==> src/rtl/io_pkg.sv <==
// Shared constants for the MEM-stage I/O responder: region base, register byte offsets
// and TCTRL bit positions.
package io_pkg;

    localparam logic [23:0] IO_BASE = 24'hFFFFFF;

    localparam logic [7:0] IO_SW     = 8'h80;
    localparam logic [7:0] IO_KEY    = 8'h84;
    localparam logic [7:0] IO_LED    = 8'h88;
    localparam logic [7:0] IO_HEX    = 8'h8C;
    localparam logic [7:0] IO_CYCLE  = 8'h90;
    localparam logic [7:0] IO_TCTRL  = 8'h94;
    localparam logic [7:0] IO_TLOAD  = 8'h98;
    localparam logic [7:0] IO_TCOUNT = 8'h9C;

    localparam int unsigned TC_EN   = 0;
    localparam int unsigned TC_AUTO = 1;
    localparam int unsigned TC_EXP  = 2;

endpackage

==> src/rtl/io_timer.sv <==
// Down-counting timer: TLOAD, TCOUNT and TCTRL (EN/AUTO/EXP) with expiry and auto-reload.
module io_timer
    import io_pkg::*;
(
    input  logic        clock,
    input  logic        resetn,
    input  logic        i_wr_tctrl,
    input  logic        i_wr_tload,
    input  logic [31:0] i_wdata,
    output logic [2:0]  o_tctrl,
    output logic [31:0] o_tload,
    output logic [31:0] o_tcount
);

    logic        r_en;
    logic        r_auto;
    logic        r_exp;
    logic [31:0] r_tload;
    logic [31:0] r_tcount;

    logic        w_expire;
    logic        w_en_nxt;
    logic        w_auto_nxt;
    logic        w_exp_nxt;
    logic [31:0] w_tcount_nxt;

    always_comb begin
        w_expire = r_en && (r_tcount == '0);

        // A TLOAD write overrides whatever the counter would have done this edge.
        w_tcount_nxt = r_tcount;
        if (i_wr_tload) begin
            w_tcount_nxt = i_wdata;
        end else if (r_en) begin
            if (r_tcount != '0) begin
                w_tcount_nxt = r_tcount - 32'd1;
            end else if (r_auto) begin
                w_tcount_nxt = r_tload;
            end
        end

        w_en_nxt   = r_en;
        w_auto_nxt = r_auto;
        if (i_wr_tctrl) begin
            w_en_nxt   = i_wdata[TC_EN];
            w_auto_nxt = i_wdata[TC_AUTO];
        end else if (w_expire && !r_auto) begin
            w_en_nxt = 1'b0;
        end

        w_exp_nxt = w_expire | (r_exp & ~(i_wr_tctrl & i_wdata[TC_EXP]));
    end

    always_ff @(posedge clock or negedge resetn) begin
        if (!resetn) begin
            r_en     <= 1'b0;
            r_auto   <= 1'b0;
            r_exp    <= 1'b0;
            r_tload  <= '0;
            r_tcount <= '0;
        end else begin
            r_en     <= w_en_nxt;
            r_auto   <= w_auto_nxt;
            r_exp    <= w_exp_nxt;
            r_tcount <= w_tcount_nxt;
            if (i_wr_tload) begin
                r_tload <= i_wdata;
            end
        end
    end

    always_comb begin
        o_tctrl          = '0;
        o_tctrl[TC_EN]   = r_en;
        o_tctrl[TC_AUTO] = r_auto;
        o_tctrl[TC_EXP]  = r_exp;
    end

    assign o_tload  = r_tload;
    assign o_tcount = r_tcount;

endmodule

==> src/rtl/pipe_io_responder.sv <==
// Memory-mapped I/O register file on the MEM-stage data bus (switches, keys, LEDs, hex, cycle
// counter). The timer block at 0x94-0x9C exists only when IO_TIMER_EN is defined.
module pipe_io_responder
    import io_pkg::*;
#(
    parameter int unsigned SW_W  = 10,
    parameter int unsigned KEY_W = 4
) (
    input  logic              clock,
    input  logic              resetn,
    input  logic              mwmem,
    input  logic [31:0]       malu,
    input  logic [31:0]       mb,
    output logic              io_sel,
    output logic [31:0]       io_rdata,
    input  logic [SW_W-1:0]   sw,
    input  logic [KEY_W-1:0]  key,
    output logic [SW_W-1:0]   led,
    output logic [23:0]       hex,
    output logic              timer_irq
);

    logic [SW_W-1:0]  r_sw_s1;
    logic [SW_W-1:0]  r_sw_s2;
    logic [KEY_W-1:0] r_key_s1;
    logic [KEY_W-1:0] r_key_s2;
    logic [KEY_W-1:0] r_kflag;
    logic [SW_W-1:0]  r_led;
    logic [23:0]      r_hex;
    logic [31:0]      r_cycle;

    logic [5:0]       w_idx;
    logic             w_wr;
    logic [KEY_W-1:0] w_key_rise;
    logic [2:0]       w_tctrl;
    logic [31:0]      w_tload;
    logic [31:0]      w_tcount;
    logic             w_unused;

    assign io_sel = (malu[31:8] == IO_BASE);
    assign w_idx  = malu[7:2];
    assign w_wr   = mwmem & io_sel;

    // Key is active-low: s2 still released while s1 already pressed means the press becomes
    // visible at this edge, so the sticky flag is set together with it.
    assign w_key_rise = r_key_s2 & ~r_key_s1;

    always_ff @(posedge clock or negedge resetn) begin
        if (!resetn) begin
            r_sw_s1  <= '0;
            r_sw_s2  <= '0;
            r_key_s1 <= '1;
            r_key_s2 <= '1;
            r_kflag  <= '0;
            r_led    <= '0;
            r_hex    <= '0;
            r_cycle  <= '0;
        end else begin
            r_sw_s1  <= sw;
            r_sw_s2  <= r_sw_s1;
            r_key_s1 <= key;
            r_key_s2 <= r_key_s1;
            r_cycle  <= r_cycle + 32'd1;
            if (w_wr && w_idx == IO_KEY[7:2]) begin
                r_kflag <= (r_kflag & ~mb[2*KEY_W-1:KEY_W]) | w_key_rise;
            end else begin
                r_kflag <= r_kflag | w_key_rise;
            end
            if (w_wr && w_idx == IO_LED[7:2]) begin
                r_led <= mb[SW_W-1:0];
            end
            if (w_wr && w_idx == IO_HEX[7:2]) begin
                r_hex <= mb[23:0];
            end
        end
    end

`ifdef IO_TIMER_EN
    io_timer u_timer (
        .clock      (clock),
        .resetn     (resetn),
        .i_wr_tctrl (w_wr && w_idx == IO_TCTRL[7:2]),
        .i_wr_tload (w_wr && w_idx == IO_TLOAD[7:2]),
        .i_wdata    (mb),
        .o_tctrl    (w_tctrl),
        .o_tload    (w_tload),
        .o_tcount   (w_tcount)
    );
`else
    assign w_tctrl  = '0;
    assign w_tload  = '0;
    assign w_tcount = '0;
`endif

    always_comb begin
        io_rdata = '0;
        if (io_sel) begin
            case (w_idx)
                IO_SW[7:2]:     io_rdata = 32'(r_sw_s2);
                IO_KEY[7:2]:    io_rdata = 32'({r_kflag, ~r_key_s2});
                IO_LED[7:2]:    io_rdata = 32'(r_led);
                IO_HEX[7:2]:    io_rdata = 32'(r_hex);
                IO_CYCLE[7:2]:  io_rdata = r_cycle;
                IO_TCTRL[7:2]:  io_rdata = 32'(w_tctrl);
                IO_TLOAD[7:2]:  io_rdata = w_tload;
                IO_TCOUNT[7:2]: io_rdata = w_tcount;
                default:        io_rdata = '0;
            endcase
        end
    end

    assign led       = r_led;
    assign hex       = r_hex;
    assign timer_irq = w_tctrl[TC_EXP];

    // Byte-lane bits and store-data bits that no register consumes.
    assign w_unused = ^{malu[1:0], mb};

endmodule

==> config.mk <==
export PLATFORM = asap7
export DESIGN_NAME = pipe_io_responder
export DESIGN_NICKNAME = d
export VERILOG_FILES = /design/src/rtl/io_pkg.sv /design/src/rtl/io_timer.sv /design/src/rtl/pipe_io_responder.sv
export SDC_FILE = /design/constraint.sdc
export NUM_CORES = 1
export LEC_CHECK = 0
export BUFFER_PORTS_ARGS = -buffer_cell BUFx2_ASAP7_75t_R
export CORE_MARGIN = 2
export CORE_UTILIZATION = 45
export CORNER = WC
export CTS_BUF_LIST = BUFx8_ASAP7_75t_R
export DETAILED_ROUTE_END_ITERATION = 10
export GPL_ROUTABILITY_DRIVEN = 0
export PLACE_DENSITY = 0.7
export SYNTH_ARGS = -nofsm -noshare
export SYNTH_HDL_FRONTEND = slang
export SYNTH_SLANG_ARGS = --single-unit
export TNS_END_PERCENT = 10
==> constraint.sdc <==
# times in ps, capacitances in fF
create_clock -name clock -period 1940 [get_ports clock]
set_input_delay 485 -clock clock [delete_from_list [all_inputs] [get_ports clock]]
set_output_delay 485 -clock clock [all_outputs]
set_load 2 [all_outputs]
==> flow_summary.toml, run 1 <==
[finish]
nets = 726
stdcell_count = 737
fill_cells = 763
area_growth_pct = 26.7
layout_common_cells = "BUFx2, DFFASRHQNx1, TIEHIx1"
antenna_cells = 0
drive_above_1_share_pct = 41.1
stdcell_area_sq_um = 85.6
final_common_cell = "BUFx2"

[setup_path]
critical_path.top_delay_family = "buffers and inverters"
crit_required_ps = 1455
crit_path_start = "malu[28]"
worstSetupPathType = "primary input to primary output"
reg2reg_slack_ps = 1334
worstPathBufferInverterCount = 4
arrival_ps = 978
worst-path-max-fanout = 40
crit_chain = "BUFx2 -> AND4x1 -> AND5x1 -> NAND3x1 -> BUFx5 -> OR5x1 -> BUFx2 -> AOI21x1 -> BUFx2"
worstReg2RegStart = "r_cycle[0]"
cpMostUsedCell = "BUFx2"
slowest_stage = "BUFx2"
end_kind = "primary output"
worstSetupPathDepth = 9
cp-start-kind = "primary input"
ff2ff_path_depth = 5
cpPeakStageDelay_ps = 104

[synth]
syn_area_sq_um = 67.5
synth_warnings = 1
ys_ff_latch = 98
ys_seq_area_share_pct = 55.0
synth_cells = 417
synth.distinct_cells = 23
syn_avg_cell_area_sq_um = 0.162

[timing]
fin_crit_sh_pct = 75.4
setup_tns_ps = 0
hold_slack_ps = 64.3
setup_viol = 0
rsz0062_at_grt = "no"
tightestPinTransition_ps = 232
hold_violations = 0
max_slew_margin_pct = 27.6
fmax_mhz = 683
slew_viol_final = 0
period_needed_ps = 1463
clock_skew_ps = 4.60

[power_and_ir_drop]
finalPower_w = 0.0000690
pwr-share-seq_pct = 44.6
internal_power_w = 0.0000493
p_sw_w = 0.0000188
ir_drop_mv = 0.308
p_leak_nw = 914
p_clk_share_pct = 47.2
combPwrFrac_pct = 8.3
powerDensity_nw_per_um2 = 807
swShare_pct = 27.3

[placed_design]
placed_cell_area_sq_um = 83.2
dp_hpwl_um = 1220
place_inst = 722
port_buffers = 137

[detailed_routing]
drc = 0
via_per_inst = 6.76
drtAntennaViolNets = 0
vias = 4985
first_iter_violations = 161
wl_per_cell_um = 2.23
drt-pass1-iter-count = 4
routed_wl_um = 1640

[global_route]
overflow = 0
grt_max_degree = 53
grt_pass1_wl_um = 2530
grt_pass1_vias = 4686
grtUsageTotal_pct = 7.50

[die]
design.core.area_sq_um = 144
num_rows = 44
start_util_pct = 46.8
ioPinCount = 149
die-area_sq_um = 264
die_w_um = 16.2
die_h_um = 16.2

[cts]
cts_tree = "built"
clk_pin_slew_worst_paths_ps = 27
holdBufCountCts = 0
cts-root-buf = "BUFx8"
htree_levels = 3
postCtsSetupRepairBufs = 0
insertion_delay_ps = 77
cts-resized-gates = 0
clock_sinks = 98
clock_path_buffers = 2
numCtsBuffers = 9

[outcome]
status = "finished clean"

[min_path]
timing.hold.worst.class = "register to register"
min_from = "r_sw_s1[3]"
holdPathStages = 1

[run]
maxCapViolations = 0
## power by group through the flow
stage | clock, W | sequential, W | combinational (W)
4_1_cts | 0.0000329 | 0.0000308 | 0.00000564
5_1_grt | 0.0000343 | 0.0000308 | 0.00000607
2_1_floorplan | 0 | 0.0000315 | 0.00000232
3_3_place_gp | 0 | 0.0000315 | 0.00000556
6_report | 0.0000325 | 0.0000308 | 0.00000571
3_5_place_dp | 0 | 0.0000315 | 0.00000563
## state kept, by name (all words and copies together), names as in the netlist
| register | cells |
|---|---|
| hex | 24 |
| r_cycle | 32 |
| r_sw_s2 | 10 |
| r_sw_s1 | 10 |
| r_key_s2 | 4 |
| r_key_s1 | 4 |
| led | 10 |
| r_kflag | 4 |
## final cells by class
class | instances | area (sq um) | area share (%)
Multi-Input combinational cell | 232 | 25.9 | 30.2
Clock buffer | 12 | 2.10 | 2.45
Clock inverter | 3 | 0.277 | 0.324
Timing Repair Buffer | 143 | 10.5 | 12.3
Sequential cell | 98 | 37.1 | 43.4
Tap cell | 88 | 2.57 | 3.00
Inverter | 62 | 2.71 | 3.17
Tie cell | 99 | 4.33 | 5.06
## final timing paths
| path | end |
|---|---|
| worst max-delay path | io_rdata[3] |
| worst min-delay path | r_sw_s2[3] |
| worst max register to register | r_cycle[27] |
| worst min register to register | r_sw_s2[3] |
| max in group asynchronous | r_key_s1[3] |
| min in group asynchronous | r_cycle[29] |
## cells in the mapped netlist
cell type / number / area share (%)
XOR2x2: 22 / 5.2
NOR2x1: 24 / 3.1
OR5x1: 8 / 1.4
OR3x1: 51 / 6.6
NAND3x1: 1 / 0.24
DFFASRHQNx1: 98 / 55
AND4x1: 3 / 0.45
OR4x1: 6 / 0.91
OAI21x1: 9 / 1.6
AOI21x1: 10 / 1.7
AND5x1: 3 / 0.52
AND2x2: 9 / 1.2
OA222x2: 10 / 2.6
OR2x2: 11 / 1.4
TIEHIx1: 1 / 0.065
INVx1: 62 / 4.0
BUFx2: 22 / 2.4
OA22x2: 22 / 4.8
TIELOx1: 1 / 0.065
BUFx3: 1 / 0.13
AO21x1: 4 / 0.52
OAI22x1: 4 / 0.86
OA21x2: 35 / 5.3
## kinds of logic (layout without fill, tap and decap cells)
group | count (synthesis) | count (layout) | share of synthesized area, %
flops | 98 | 98 | 55.0
simple gates | 116 | 116 | 15.8
compound gates | 94 | 94 | 17.3
xor+xnor | 22 | 22 | 5.23
buf+inv | 85 | 220 | 6.52
other cells | 2 | 99 | 0.130
## routing by layer
metal,up-vias,track usage (%),wire [um]
M1,1776,-,-
M2,2723,15.9,564
M3,394,14.9,789
M4,92,2.76,189
M5,0,3.13,98
M6,0,0,0
M7,-,0,0
## stage by stage
stage	util (%)	setup slack, ps
4_1_cts	59.3	475
6_report	59.3	477
3_5_place_dp	57.6	476
2_1_floorplan	-	622
3_3_place_gp	57.6	475
5_1_grt	59.3	458
Note: power is estimated with default switching activity, not from simulation.
==> inputs of run 2 (changes only) <==
- clock period: 1940 -> 1450 ps (I/O delays scaled with it)
==> flow_summary.toml, run 2 (synthesis results as in run 1) <==
[setup_path]
reg2reg_slack_ps = 844
ff2ff_path_depth = 5
reg2reg_to = "r_cycle[27]"
worst-path-max-fanout = 16
worstReg2RegStart = "r_cycle[0]"
end_kind = "primary output"
cp-start-kind = "primary input"
crit_required_ps = 1088
worstSetupPathType = "primary input to primary output"
arrival_ps = 836

[detailed_routing]
wl_per_cell_um = 2.23
wl_m4_um = 191
vias = 4948
via_per_inst = 6.70
drtAntennaViolNets = 0
first_iter_violations = 151
m3_length_um = 786
routedLengthm2_um = 560
routed_wl_um = 1650
drc = 0
drt-pass1-iter-count = 4

[timing]
tightestPinTransition_ps = 222
slew_viol_final = 0
rsz0062_at_grt = "no"
setup_tns_ps = 0
fmax_mhz = 834
clock_skew_ps = 5.68
max_slew_margin_pct = 30.5
worst_slack_ps = 251
fin_crit_sh_pct = 82.7
hold_violations = 0
hold_slack_ps = 66.0
period_needed_ps = 1199
setup_viol = 0

[finish]
area_growth_pct = 26.7
drive_above_1_share_pct = 41.2
antenna_cells = 0
regMostFlops = "r_cycle"
final_common_cell = "BUFx2"
layout_common_cells = "BUFx2, DFFASRHQNx1, TIEHIx1"
largest_reg_flops = 32
nets = 726
fin_util_pct = 59.3

[die]
ioPinCount = 149
die_h_um = 16.2
die-area_sq_um = 264
start_util_pct = 46.8
design.core.area_sq_um = 144
die_w_um = 16.2
num_rows = 44

[placed_design]
place_ws_ps = 250
dp_hpwl_um = 1240
port_buffers = 137

[cts]
cts-resized-gates = 0
clock_sinks = 98
cts_tree = "built"
numCtsBuffers = 9
clock_path_buffers = 2
holdBufCountCts = 0
cts-root-buf = "BUFx8"
insertion_delay_ps = 80
clk_pin_slew_worst_paths_ps = 27
htree_levels = 3
postCtsSetupRepairBufs = 0

[min_path]
min_from = "r_sw_s1[1]"
timing.hold.worst.class = "register to register"
holdPathStages = 1
worstHoldEndpoint = "r_sw_s2[1]"

[global_route]
overflow = 0
grt_max_degree = 54
grt_pass1_vias = 4789
grtUsageTotal_pct = 7.59
grt_pass1_wl_um = 2560

[power_and_ir_drop]
finalPower_w = 0.0000923
powerDensity_nw_per_um2 = 1080
p_leak_nw = 913
ir_drop_mv = 0.489

[run]
maxCapViolations = 0

[outcome]
status = "finished clean"
==> run 2: cell type report <==
cell class,count,area (sq um)
clock buffers,11,1.92
clock inverters,5,0.452
fillers,784,58.8
inverters,62,2.71
multi-input cells,232,25.9
flip-flops and latches,98,37.1
well taps,88,2.57
tie cells,99,4.33
repair buffers,143,10.5
==> run 2: worst max-delay path by stage <==
stage | from | to
finish | malu[16] | io_rdata[8]
global route | malu[16] | io_rdata[8]
CTS | malu[16] | io_rdata[8]
detailed placement | malu[28] | io_rdata[8]
global placement | malu[28] | io_rdata[9]
floorplan | malu[14] | io_rdata[0]
==> run 2: worst max-delay path, stage by stage <==
cell     delay, ps
BUFx2           20
AND4x1          44
AND5x1          66
NAND3x1         20
OR5x1          141
BUFx2          108
AOI21x1         32
BUFx2           40
==> run 2: power by group <==
part,switching (W),internal (W)
Combinational,0.00000425,0.00000247
Clock,0.0000222,0.0000216
Sequential,0.000000315,0.0000405
==> run 2: routing by layer <==
layer | part of all wire (%) | track usage [%]
M7 | 0 | 0
M6 | 0 | 0
M5 | 6.5 | 3.20
M4 | 12 | 3.40
M3 | 48 | 15.1
M2 | 34 | 15.4
==> run 2: metrics by stage <==
step,instances,instance area [sq um]
floorplan,514,71.8
global placement,722,83.1
finish,738,85.5
CTS,738,85.5
detailed placement,722,83.1
global route,738,85.5
